File: src/rtl/cpu_pkg.sv
// cpu_pkg: shared definitions for the EX-stage divider.
//   WORD_W      architectural word width
//   DIV0_QUO    quotient reported for a divide by zero (all ones)
//   div_state_e divider sequencer states
package cpu_pkg;

  localparam int unsigned WORD_W = 32;

  localparam logic [WORD_W-1:0] DIV0_QUO = '1;

  typedef enum logic [1:0] {
    DIV_IDLE = 2'd0,
    DIV_CALC = 2'd1,
    DIV_FIX  = 2'd2,
    DIV_DONE = 2'd3
  } div_state_e;

endpackage : cpu_pkg

File: src/rtl/div_sign_fix.sv
// div_sign_fix: combinational conditional two's-complement negate.
// Used to take operand magnitudes and to restore result signs.
//   value   in   WIDTH  operand
//   negate  in   1      1 = return -value, 0 = pass through
//   result  out  WIDTH  value or its two's complement
module div_sign_fix #(
  parameter int unsigned WIDTH = 32
) (
  input  logic [WIDTH-1:0] value,
  input  logic             negate,
  output logic [WIDTH-1:0] result
);

  always_comb begin
    result = value;
    if (negate) begin
      result = (~value) + WIDTH'(1);
    end
  end

endmodule : div_sign_fix

File: src/rtl/ex_divider.sv
// ex_divider: multi-cycle restoring radix-2 divider for MIPS DIV/DIVU in EX.
// One quotient bit per cycle; a 100/7 started in cycle 0 reports in cycle
// WIDTH+2. Divide by zero reports in cycle 1.
//
// Ports:
//   clk, rst     clock, synchronous active-high reset
//   start        DIV/DIVU present in EX (sampled only in IDLE)
//   is_signed    1 = DIV, 0 = DIVU
//   dividend     rs value
//   divisor      rt value
//   flush        abandon the operation in flight
//   stall_req    hold PC, IF/ID and ID/EX (combinational)
//   busy         operation in flight (any non-IDLE state)
//   done         one-cycle result-valid pulse
//   quotient     to LO
//   remainder    to HI
//   div_by_zero  divisor was zero; valid with done
//
// Optional build macro EX_DIV_HILO_EN: adds the architectural HI/LO
// registers (hilo_we, hi_wdata, lo_wdata in; hi_out, lo_out out). The
// divider result written on done takes priority over hilo_we.
module ex_divider
  import cpu_pkg::*;
#(
  parameter int unsigned WIDTH = WORD_W,
  parameter int unsigned CNT_W = 6
) (
  input  logic             clk,
  input  logic             rst,
  input  logic             start,
  input  logic             is_signed,
  input  logic [WIDTH-1:0] dividend,
  input  logic [WIDTH-1:0] divisor,
  input  logic             flush,
`ifdef EX_DIV_HILO_EN
  input  logic             hilo_we,
  input  logic [WIDTH-1:0] hi_wdata,
  input  logic [WIDTH-1:0] lo_wdata,
  output logic [WIDTH-1:0] hi_out,
  output logic [WIDTH-1:0] lo_out,
`endif
  output logic             stall_req,
  output logic             busy,
  output logic             done,
  output logic [WIDTH-1:0] quotient,
  output logic [WIDTH-1:0] remainder,
  output logic             div_by_zero
);

  localparam logic [CNT_W-1:0] LAST_ITER = CNT_W'(WIDTH - 1);

  div_state_e state, state_next;

  logic [CNT_W-1:0] cnt;
  logic [WIDTH-1:0] dvs;      // divisor magnitude
  logic [WIDTH-1:0] rem;      // partial remainder
  logic [WIDTH-1:0] quo;      // dividend bits shifting out, quotient bits in
  logic             q_neg;
  logic             r_neg;

  logic [WIDTH-1:0] q_reg;
  logic [WIDTH-1:0] r_reg;
  logic             dbz_reg;

  logic             accept;
  logic             divisor_zero;
  logic             dividend_neg;
  logic             divisor_neg;

  logic [WIDTH-1:0] dividend_mag;
  logic [WIDTH-1:0] shared_in;
  logic             shared_neg;
  logic [WIDTH-1:0] shared_res;
  logic [WIDTH-1:0] rem_fixed;

  logic [WIDTH:0]   shifted;
  logic [WIDTH:0]   trial;
  logic             borrow;

  assign accept       = (state == DIV_IDLE) && start && !flush;
  assign divisor_zero = (divisor == '0);
  assign dividend_neg = is_signed && dividend[WIDTH-1];
  assign divisor_neg  = is_signed && divisor[WIDTH-1];

  // Sign handling: the divisor-magnitude negator is idle outside IDLE, so it
  // is reused in FIX to restore the quotient sign.
  assign shared_in  = (state == DIV_FIX) ? quo   : divisor;
  assign shared_neg = (state == DIV_FIX) ? q_neg : divisor_neg;

  div_sign_fix #(.WIDTH(WIDTH)) u_fix_dividend (
    .value  (dividend),
    .negate (dividend_neg),
    .result (dividend_mag)
  );

  div_sign_fix #(.WIDTH(WIDTH)) u_fix_shared (
    .value  (shared_in),
    .negate (shared_neg),
    .result (shared_res)
  );

  div_sign_fix #(.WIDTH(WIDTH)) u_fix_rem (
    .value  (rem),
    .negate (r_neg),
    .result (rem_fixed)
  );

  // Trial subtraction. rem < dvs, so the shifted remainder fits in WIDTH+1
  // bits and the top bit of the difference is exactly the borrow.
  always_comb begin
    shifted = {rem, quo[WIDTH-1]};
    trial   = shifted - {1'b0, dvs};
    borrow  = trial[WIDTH];
  end

  always_ff @(posedge clk) begin
    if (rst) begin
      state <= DIV_IDLE;
    end else begin
      state <= state_next;
    end
  end

  always_comb begin
    state_next = state;
    stall_req  = 1'b0;
    busy       = 1'b1;
    done       = 1'b0;
    case (state)
      DIV_IDLE: begin
        busy = 1'b0;
        if (accept) begin
          stall_req  = 1'b1;
          state_next = divisor_zero ? DIV_DONE : DIV_CALC;
        end
      end
      DIV_CALC: begin
        stall_req = 1'b1;
        if (flush) begin
          state_next = DIV_IDLE;
        end else if (cnt == LAST_ITER) begin
          state_next = DIV_FIX;
        end
      end
      DIV_FIX: begin
        stall_req  = 1'b1;
        state_next = flush ? DIV_IDLE : DIV_DONE;
      end
      DIV_DONE: begin
        // start is ignored here: the same instruction is still in EX.
        done       = !flush;
        state_next = DIV_IDLE;
      end
      default: begin
        state_next = DIV_IDLE;
      end
    endcase
  end

  always_ff @(posedge clk) begin
    if (rst) begin
      cnt     <= '0;
      dvs     <= '0;
      rem     <= '0;
      quo     <= '0;
      q_neg   <= 1'b0;
      r_neg   <= 1'b0;
      q_reg   <= '0;
      r_reg   <= '0;
      dbz_reg <= 1'b0;
    end else begin
      case (state)
        DIV_IDLE: begin
          if (accept) begin
            if (divisor_zero) begin
              q_reg   <= WIDTH'(DIV0_QUO);
              r_reg   <= dividend;
              dbz_reg <= 1'b1;
            end else begin
              cnt   <= '0;
              rem   <= '0;
              quo   <= dividend_mag;
              dvs   <= shared_res;
              q_neg <= dividend_neg ^ divisor_neg;
              r_neg <= dividend_neg;
            end
          end
        end
        DIV_CALC: begin
          if (!flush) begin
            rem <= borrow ? shifted[WIDTH-1:0] : trial[WIDTH-1:0];
            quo <= {quo[WIDTH-2:0], ~borrow};
            cnt <= cnt + CNT_W'(1);
          end
        end
        DIV_FIX: begin
          if (!flush) begin
            q_reg   <= shared_res;
            r_reg   <= rem_fixed;
            dbz_reg <= 1'b0;
          end
        end
        default: begin
        end
      endcase
    end
  end

  assign quotient    = q_reg;
  assign remainder   = r_reg;
  assign div_by_zero = dbz_reg;

`ifdef EX_DIV_HILO_EN
  logic [WIDTH-1:0] hi_reg;
  logic [WIDTH-1:0] lo_reg;

  always_ff @(posedge clk) begin
    if (rst) begin
      hi_reg <= '0;
      lo_reg <= '0;
    end else if (done) begin
      hi_reg <= r_reg;
      lo_reg <= q_reg;
    end else if (hilo_we) begin
      hi_reg <= hi_wdata;
      lo_reg <= lo_wdata;
    end
  end

  assign hi_out = hi_reg;
  assign lo_out = lo_reg;
`endif

endmodule : ex_divider
File: config.mk
export PLATFORM = asap7
export DESIGN_NAME = ex_divider
export DESIGN_NICKNAME = d
export VERILOG_FILES = /design/src/rtl/cpu_pkg.sv /design/src/rtl/div_sign_fix.sv /design/src/rtl/ex_divider.sv
export SDC_FILE = /design/constraint.sdc
export NUM_CORES = 1
export LEC_CHECK = 0
export BUFFER_PORTS_ARGS = -buffer_cell BUFx4_ASAP7_75t_R
export CELL_PAD_IN_SITES_DETAIL_PLACEMENT = 2
export CELL_PAD_IN_SITES_GLOBAL_PLACEMENT = 2
export CORE_MARGIN = 2
export CORE_UTILIZATION = 43
export CORNER = BC
export CTS_CLUSTER_SIZE = 24
export DETAILED_ROUTE_END_ITERATION = 10
export PLACE_DENSITY_LB_ADDON = 0.1
export SKIP_CTS_REPAIR_TIMING = 1
export SYNTH_ARGS = -nofsm -noshare
export SYNTH_HDL_FRONTEND = slang
export SYNTH_HIERARCHICAL = 1
export SYNTH_MINIMUM_KEEP_SIZE = 0
export SYNTH_SLANG_ARGS = --single-unit
File: constraint.sdc
# times in ps, capacitances in fF
create_clock -name clk -period 743 [get_ports clk]
set_clock_uncertainty 20 [all_clocks]
set_input_delay 74.3 -clock clk [delete_from_list [all_inputs] [get_ports clk]]
set_output_delay 74.3 -clock clk [all_outputs]
set_load 1 [all_outputs]
==> results.yml, run 1 <==
outcome:
  result_of_the_run: "finished clean"
timing:
  worst_hold_slack_ps: 16.95
  fmax_mhz: 1992
  final-setup-viol-count: 0
  period_share: 0.6755
  worst_slew_pin_slew_ps: 258.9
  grt_setup_unrepaired: "no"
  setup_total_negative_slack_ps: 0
  post-route-min-period_ps: 501.9
  slew_headroom: 0.1908
  timing.final.max_slew_violations: 0
  timing.final.hold_violations: 0
synthesis:
  netlist.top_cell.by_area: "DFFHQNx1_ASAP7_75t_R"
  synth.cell_area_um2: 195.1
  syn_inst: 1591
  synth-warning-count: 35
  synth-seq-cells: 171
  synthesis.nets: 1661
  syn_avg_cell_area_um2: 0.1226
  netlist-cell-type-count: 43
  synth-seq-area-share: 0.2556
  synth_area_leaders: "DFFHQNx1_ASAP7_75t_R, OA211x2_ASAP7_75t_R, NAND2x1_ASAP7_75t_R"
  synth_top_area_share: 0.2556
finish:
  area_growth_pct: 8.976
  nNetsFinal: 1721
  antennaDiodeCount: 0
  drive_above_1_share: 0.4005
  fillers: 2925
  multi_input_area_um2: 128.6
  regArea_um2: 49.86
  mostFrequentLayoutCell: "INVx1_ASAP7_75t_R"
  most_used_cells_in_the_layout_excluding_fill_and_tap_cells: "INVx1_ASAP7_75t_R, DFFHQNx1_ASAP7_75t_R, NAND2x1_ASAP7_75t_R, BUFx4_ASAP7_75t_R, AO21x1_ASAP7_75t_R"
floorplanning:
  design.portCount: 137
  number_of_standard_cell_rows_in_the_floorplan: 78
  initial_core_util: 0.4365
  chipWidth_um: 25.30
  core_area_um2: 446.9
  fp.dieArea_um2: 640.1
  die_height_um: 25.30
placed_design:
  numPortBuffers: 136
  place.gp.congestion: 0.5769
  hpwlAfterDp_mm: 4.558
critical_path:
  critical_path.startpoint_type: "flip-flop"
  critPathMaxFanout: 51
  critical-path-max-stage-delay_ps: 88
  crit_chain: "INVx1, BUFx3, NAND2x2, BUFx3, BUFx3, NOR2x1, AO21x1, OR3x2, OR3x2, OA21x2, XOR2x2, INVx1, AO221x1, INVx1"
  worstSetupPathType: "reg -> reg"
  endpoint_kind: "flip-flop"
  cp_slowest_cell: "NAND2x2_ASAP7_75t_R"
  crit_arrival_ps: 542
  worst-endpoint-required_ps: 783
route:
  postRouteAntennaNets: 0
  vias_per_cell: 8.563
  dr_total_vias: 15580
  wl_per_cell_um: 3.310
  drcViolationCount: 0
  first_iter_violations: 498
  postRouteWirelength_mm: 6.021
  detailedRoute.firstPassIterationCount: 4
pwr:
  powerDensity_nw_per_um2: 4846
  static-leakage-power_nw: 150.6
  peakVddDrop_mv: 2.322
hold_path:
  min_path_type: "in -> reg"
cts:
  cts_tree: "done"
  clock_transition_at_the_registers_of_the_reported_paths_ps: 15
  worstSkewPairLatency_ps: 70
  clock_tree.root_cell: "BUFx4_ASAP7_75t_R"
  clkSinkCount: 171
  cts_max_path_buffers: 2
  h-tree-depth: 4
  cts_made_buffers: 17
grt:
  grt_pass1_vias: 14350
  grt.total_usage: 0.1100
  grt_start_max_net_pins: 82
  global_route_total_overflow: 0
  grt_first_pass_wirelength_mm: 8.744
job:
  number_of_max_cap_violations: 0
==> metrics by stage <==
step	std cells	area (um2)	worst slack [ps]	power [mW]	utilization
final	1819	212.6	241.1	1.030	0.4757
after global routing	1819	212.6	223.2	1.055	0.4757
after CTS	1819	212.6	245.5	1.032	0.4757
after detailed placement	1788	206.1	241.1	0.6648	0.4612
after global placement	1788	206.1	249.5	0.6624	0.4612
after floorplan	1591	195.1	362.7	0.6088	-
==> registers in the layout, summed over array words and instances (netlist names) <==
register	count
div_by_zero	1
state	2
rem	32
quo	32
quotient	32
dvs	32
r_neg	1
remainder	32
q_neg	1
cnt	6
==> routing by layer <==
metal	track usage	vias up	part of all wire	routed length [um]
M6	0	2	0	0
M4	0.03180	132	0.074	448
M1	-	5712	-	-
M7	0	-	0.00017	1
M2	0.2495	8988	0.40	2419
M5	0.02509	4	0.028	168
M3	0.2264	738	0.50	2983
==> cells by family (layout without fill, tap and decap cells) <==
group                      count (synthesis)  after routing  synth area share
DFF                                      171            171            0.2556
adders and majority gates                 11             11          0.007772
and+or+nand+nor                          497            497            0.2424
buffers and inverters                    295            367           0.08602
AOI/OAI and AO/OA                        463            463            0.2802
xor gates and xnor gates                 154            154            0.1280
==> final cells by class <==
type	instances	share of cell area
Tap cell	156	0.02140
Inverter	192	0.04019
Sequential cell	171	0.2345
Multi-Input combinational cell	1125	0.6049
Clock buffer	24	0.02606
Clock inverter	7	0.004389
Timing Repair Buffer	144	0.06858
==> critical path: cells and delay by family (launching register included) <==
family / cells / cell delay, ps
DFF: 1 / 56
and+or+nand+nor: 4 / 172
xor gates and xnor gates: 1 / 26
AOI/OAI and AO/OA: 3 / 66
buffers and inverters: 6 / 138
==> Yosys cell counts <==
master	instances
OA21x2_ASAP7_75t_R	74
AND4x1_ASAP7_75t_R	6
INVx2_ASAP7_75t_R	10
AOI22x1_ASAP7_75t_R	1
AO32x1_ASAP7_75t_R	32
AOI21x1_ASAP7_75t_R	7
OR5x1_ASAP7_75t_R	23
BUFx3_ASAP7_75t_R	2
AND2x4_ASAP7_75t_R	1
AO21x1_ASAP7_75t_R	122
AND2x2_ASAP7_75t_R	55
OA22x2_ASAP7_75t_R	1
AND3x1_ASAP7_75t_R	44
AO221x1_ASAP7_75t_R	39
NAND2x1_ASAP7_75t_R	147
NOR2x1_ASAP7_75t_R	48
OR2x2_ASAP7_75t_R	36
XNOR2x2_ASAP7_75t_R	73
XOR2x2_ASAP7_75t_R	62
AOI211x1_ASAP7_75t_R	33
INVx1_ASAP7_75t_R	182
BUFx2_ASAP7_75t_R	93
OR3x4_ASAP7_75t_R	9
OR4x1_ASAP7_75t_R	61
NOR3x1_ASAP7_75t_R	1
BUFx6f_ASAP7_75t_R	7
XOR2x1_ASAP7_75t_R	15
OA31x2_ASAP7_75t_R	19
OAI21x1_ASAP7_75t_R	7
AO22x1_ASAP7_75t_R	6
OR3x1_ASAP7_75t_R	32
MAJx2_ASAP7_75t_R	10
OR3x2_ASAP7_75t_R	6
AND5x1_ASAP7_75t_R	2
OR4x2_ASAP7_75t_R	9
OA33x2_ASAP7_75t_R	1
FAx1_ASAP7_75t_R	1
OA221x2_ASAP7_75t_R	1
OA211x2_ASAP7_75t_R	120
BUFx12f_ASAP7_75t_R	1
NAND3x1_ASAP7_75t_R	17
XNOR2x1_ASAP7_75t_R	4
DFFHQNx1_ASAP7_75t_R	171
==> report_power, final <==
| part | switching [mW] | leakage, nW | total [mW] | internal (mW) |
|---|---|---|---|---|
| Combinational | 0.125 | 117 | 0.263 | 0.138 |
| Clock | 0.154 | 5.96 | 0.375 | 0.221 |
| Sequential | 0.0226 | 28.0 | 0.393 | 0.370 |
| Total | 0.301 | 151 | 1.03 | 0.729 |
==> final timing paths <==
check	start	end	slack, ps	cells after the start
max	state[1]	quotient[24]	241	14
min	flush	state[1]	17	3
max reg2reg	state[1]	quotient[24]	241	14
min reg2reg	div_by_zero	div_by_zero	22	1
(Power assumes the default switching activity.)
==> inputs of run 2 (changes only) <==
- CORE_UTILIZATION: 43 -> 40
- clock period: 743 -> 470 ps (I/O delays scaled with it)
==> results.yml, run 2 (synthesis results as in run 1) <==
pwr:
  sw_frac_of_total: 0.3041
  net-switching-power_mw: 0.5287
  internal_power_mw: 1.210
  powerDensity_nw_per_um2: 8023
  static-leakage-power_nw: 153.9
  power_frac_seq: 0.357
  clock_power_share: 0.407
  combinational_power_share: 0.236
  peakVddDrop_mv: 6.280
finish:
  fillers: 2991
  finish.cell_count_without_fillers: 1836
  drive_above_1_share: 0.4044
  regArea_um2: 49.86
  most_used_cells_in_the_layout_excluding_fill_and_tap_cells: "INVx1_ASAP7_75t_R, DFFHQNx1_ASAP7_75t_R, NAND2x1_ASAP7_75t_R, BUFx4_ASAP7_75t_R, AO21x1_ASAP7_75t_R"
  mostFrequentLayoutCell: "INVx1_ASAP7_75t_R"
  antennaDiodeCount: 0
  multi_input_area_um2: 128.6
  area_growth_pct: 11.09
  final_area_um2: 216.7
  finish.utilization: 0.4498
  nNetsFinal: 1732
timing:
  worst_slew_pin_slew_ps: 183.0
  slew_headroom: 0.4280
  fmax_mhz: 2398
  timing.final.hold_violations: 0
  timing.final.max_slew_violations: 0
  setup_total_negative_slack_ps: 0
  final-setup-viol-count: 0
  grt_setup_unrepaired: "no"
  post-route-min-period_ps: 417.1
  period_share: 0.8873
floorplanning:
  die_height_um: 26.08
  chipWidth_um: 26.08
  fp.dieArea_um2: 680.4
  core_area_um2: 481.8
  number_of_standard_cell_rows_in_the_floorplan: 81
  initial_core_util: 0.4049
  design.portCount: 137
cts:
  clkSinkCount: 171
  clock_transition_at_the_registers_of_the_reported_paths_ps: 13
  cts_made_buffers: 17
  h-tree-depth: 4
  cts_tree: "done"
  clock_tree.root_cell: "BUFx8_ASAP7_75t_R"
  cts_max_path_buffers: 2
  worstSkewPairLatency_ps: 65
critical_path:
  path_common_cell: "OA211x2_ASAP7_75t_R"
  worst_setup_path_startpoint: "dvs[0]"
  worst-endpoint-required_ps: 501
  regToRegStartpoint: "dvs[0]"
  critPathMaxFanout: 19
  critical-path-max-stage-delay_ps: 52
  worstSetupPathType: "reg -> reg"
  timing.critical_path.buf_inv: 2
  crit_family: "compound AO/OA/AOI/OAI gates"
  cp_slowest_cell: "XNOR2x1_ASAP7_75t_R"
  crit_chain: "INVx1, AND2x2, FAx1, OR2x2, AO221x1, OA211x2, OA211x2, AOI21x1, OA211x2, XNOR2x1, BUFx3, AO21x1, AO32x1"
  crit_arrival_ps: 448
  critical_path.startpoint_type: "flip-flop"
  endpoint_kind: "flip-flop"
grt:
  grt_pass1_vias: 14260
  grt.total_usage: 0.1024
  grt_start_max_net_pins: 78
  grt_first_pass_wirelength_mm: 8.616
  global_route_total_overflow: 0
placed_design:
  numPortBuffers: 136
  place.gp.congestion: 0.5790
  dpl_cell_area_um2: 207.4
  dp_cells: 1804
  hpwlAfterDp_mm: 4.536
hold_path:
  min-delay-start: "rst"
  min_path_type: "in -> reg"
route:
  vias_per_cell: 8.347
  dr_wl_m4_um: 460
  dr_total_vias: 15330
  postRouteWirelength_mm: 5.877
  detailedRoute.firstPassIterationCount: 4
  routed-wl-m3_mm: 2.901
  postRouteAntennaNets: 0
  drcViolationCount: 0
  wl_per_cell_um: 3.201
  wl_m2_mm: 2.390
  first_iter_violations: 421
outcome:
  result_of_the_run: "finished clean"
job:
  number_of_max_cap_violations: 0
run 2: changes by cell type in the layout (fill, tap and decap cells not counted), sizes merged:
cell	before	now
BUF	168	174
CKINVDC	1	8
INV	198	196
run 2: area by class of cell:
cell class | instances | share of cell area
multi-input combinational | 1125 | 0.5933
sequential | 171 | 0.2301
timing repair buffer | 155 | 0.07245
inverter | 192 | 0.03942
clock buffer | 19 | 0.02852
tap | 162 | 0.02180
clock inverter | 12 | 0.01440
run 2: power by group through the flow:
stage	Combinational [mW]	Clock [mW]	Sequential, mW
after detailed placement	0.409	0	0.639
final	0.410	0.707	0.621
after global routing	0.428	0.733	0.623
after global placement	0.407	0	0.638
after floorplan	0.335	0	0.628
after CTS	0.411	0.715	0.622
run 2: worst paths after layout:
| check | cells past startpoint | end | slack (ps) |
|---|---|---|---|
| worst min-delay path | 3 | quotient[30] | 4 |
| worst max register to register | 13 | rem[2] | 53 |
| worst max-delay path | 13 | rem[2] | 53 |
| worst min register to register | 1 | div_by_zero | 22 |
run 2: per-layer routing:
| metal | vias to the layer above | share of wire | global-route usage |
|---|---|---|---|
| M5 | 2 | 0.021 | 0.02042 |
| M1 | 5734 | - | - |
| M3 | 664 | 0.49 | 0.2086 |
| M7 | - | 0 | 0 |
| M6 | 0 | 0 | 0 |
| M4 | 99 | 0.078 | 0.03414 |
| M2 | 8827 | 0.41 | 0.2339 |
run 2: stage by stage:
stage	setup WS [ps]	hold WS, ps	power, mW
2_1_floorplan	89.67	19.19	0.9623
3_3_place_gp	61.11	21.15	1.045
3_5_place_dp	55.99	21.41	1.048
4_1_cts	60.38	-7.637	1.748
5_1_grt	39.97	0.7472	1.784
6_report	52.95	4.059	1.739
run 2: worst register-to-register path, stage delays in order, from the launching register on:
cell and delay [ps]:
DFFHQNx1_ASAP7_75t_R 48, INVx1_ASAP7_75t_R 14, AND2x2_ASAP7_75t_R 18, FAx1_ASAP7_75t_R 21, OR2x2_ASAP7_75t_R 24, AO221x1_ASAP7_75t_R 21
OA211x2_ASAP7_75t_R 31, OA211x2_ASAP7_75t_R 28, AOI21x1_ASAP7_75t_R 16, OA211x2_ASAP7_75t_R 29, XNOR2x1_ASAP7_75t_R 52, BUFx3_ASAP7_75t_R 44
AO21x1_ASAP7_75t_R 24, AO32x1_ASAP7_75t_R 18
==> inputs of run 3 (changes only) <==
- PLACE_DENSITY: not set -> 0.83
- PLACE_DENSITY_LB_ADDON: 0.1 -> not set
==> results.yml, run 3 (synthesis results as in run 1) <==
cts:
  clock_transition_at_the_registers_of_the_reported_paths_ps: 12
  cts_max_path_buffers: 2
  clock_tree.root_cell: "BUFx8_ASAP7_75t_R"
  cts_tree: "done"
  cts_made_buffers: 17
  clkSinkCount: 171
  worstSkewPairLatency_ps: 64
  h-tree-depth: 4
timing:
  worst_slew_pin_slew_ps: 197.2
  timing.final.max_slew_violations: 0
  fmax_mhz: 2511
  final-setup-viol-count: 0
  timing.final.hold_violations: 0
  grt_setup_unrepaired: "no"
  worst_hold_slack_ps: 6.305
  post-route-min-period_ps: 398.3
  setup_total_negative_slack_ps: 0
  period_share: 0.8473
  slew_headroom: 0.3837
finish:
  mostFrequentLayoutCell: "INVx1_ASAP7_75t_R"
  antennaDiodeCount: 0
  multi_input_area_um2: 128.6
  drive_above_1_share: 0.4041
  fillers: 3028
  regArea_um2: 49.86
  most_used_cells_in_the_layout_excluding_fill_and_tap_cells: "INVx1_ASAP7_75t_R, DFFHQNx1_ASAP7_75t_R, NAND2x1_ASAP7_75t_R, BUFx4_ASAP7_75t_R, AO21x1_ASAP7_75t_R"
  nNetsFinal: 1730
  area_growth_pct: 10.13
critical_path:
  worst-endpoint-required_ps: 508
  worstSetupPathType: "reg -> reg"
  endpoint_kind: "flip-flop"
  critical_path.reg2reg.endpoint: "rem[21]"
  crit_arrival_ps: 436
  worst-r2r-cell-count: 14
  regToRegStartpoint: "dvs[0]"
  critPathMaxFanout: 31
  slack_of_the_worst_reg_to_reg_path_ps: 72
  critical_path.startpoint_type: "flip-flop"
  worst_setup_path_startpoint: "dvs[0]"
grt:
  grt_start_max_net_pins: 78
  global_route_total_overflow: 0
  grt.total_usage: 0.1028
  grt_pass1_vias: 14710
  grt_first_pass_wirelength_mm: 8.681
floorplanning:
  number_of_standard_cell_rows_in_the_floorplan: 81
  initial_core_util: 0.4049
  fp.dieArea_um2: 680.4
  core_area_um2: 481.8
  chipWidth_um: 26.08
  design.portCount: 137
  die_height_um: 26.08
pwr:
  peakVddDrop_mv: 3.376
  internal_power_mw: 1.183
  clock_power_share: 0.390
  sw_frac_of_total: 0.3032
  static-leakage-power_nw: 152.9
  powerDensity_nw_per_um2: 7903
  combinational_power_share: 0.243
  power_frac_seq: 0.366
  net-switching-power_mw: 0.5149
route:
  dr_total_vias: 15590
  detailedRoute.firstPassIterationCount: 4
  wl_per_cell_um: 3.219
  first_iter_violations: 448
  postRouteAntennaNets: 0
  postRouteWirelength_mm: 5.906
  vias_per_cell: 8.498
  drcViolationCount: 0
hold_path:
  holdPathStages: 3
  worst_hold_path.endpoint: "remainder[9]"
  min_path_type: "in -> reg"
  min-delay-start: "dividend[9]"
placed_design:
  hpwlAfterDp_mm: 4.502
  numPortBuffers: 136
  place.gp.congestion: 0.5901
outcome:
  result_of_the_run: "finished clean"
job:
  number_of_max_cap_violations: 0
==> run 3: metal layers <==
layer	vias to the layer above	global-route usage	wire length, um
M3	810	0.2174	2996
M5	0	0.02359	166
M4	134	0.03147	517
M2	8918	0.2250	2226
M6	0	0	0
M1	5732	-	-
M7	-	0	0
==> run 3: metrics by stage <==
step / cell area [um2] / utilization / total power [mW] / worst slack (ps) / cells
final: 214.9 / 0.4459 / 1.698 / 71.75 / 1835
after global routing: 214.9 / 0.4459 / 1.738 / 59.66 / 1835
after CTS: 214.8 / 0.4458 / 1.702 / 75.05 / 1834
after detailed placement: 207.2 / 0.4300 / 1.049 / 72.20 / 1802
after global placement: 207.2 / 0.4300 / 1.045 / 77.79 / 1802
after floorplan: 195.1 / - / 0.9623 / 89.67 / 1591
==> run 3: critical path, cell delays in order, from the launching register on <==
cell                  delay, ps
DFFHQNx1_ASAP7_75t_R         48
INVx1_ASAP7_75t_R            15
AND2x2_ASAP7_75t_R           19
FAx1_ASAP7_75t_R             20
AND2x2_ASAP7_75t_R           21
AO221x1_ASAP7_75t_R          23
OA211x2_ASAP7_75t_R          30
OA211x2_ASAP7_75t_R          27
AOI21x1_ASAP7_75t_R          16
OA211x2_ASAP7_75t_R          29
XNOR2x1_ASAP7_75t_R          22
BUFx3_ASAP7_75t_R            39
OA33x2_ASAP7_75t_R           34
INVx1_ASAP7_75t_R             6
AO21x1_ASAP7_75t_R           15
==> run 3: final cells by class <==
| class | count | area share |
|---|---|---|
| inverter | 192 | 0.03976 |
| clock buffer | 21 | 0.02796 |
| clock inverter | 11 | 0.007464 |
| sequential | 171 | 0.2321 |
| multi-input combinational | 1125 | 0.5985 |
| tap | 162 | 0.02199 |
| timing repair buffer | 153 | 0.07227 |
==> run 3: worst max path at each step <==
| stage | end | slack, ps | depth (start not counted) |
|---|---|---|---|
| floorplan | quotient[18] | 90 | 14 |
| global placement | rem[21] | 78 | 14 |
| detailed placement | rem[21] | 72 | 14 |
| CTS | rem[21] | 75 | 14 |
| global route | rem[7] | 60 | 14 |
| finish | rem[21] | 72 | 14 |
==> run 3: power groups by stage <==
stage	Sequential, mW	Combinational [mW]	Clock [mW]
global route	0.623	0.429	0.686
global placement	0.638	0.406	0
finish	0.622	0.413	0.663
floorplan	0.628	0.335	0
detailed placement	0.639	0.411	0
CTS	0.623	0.413	0.666
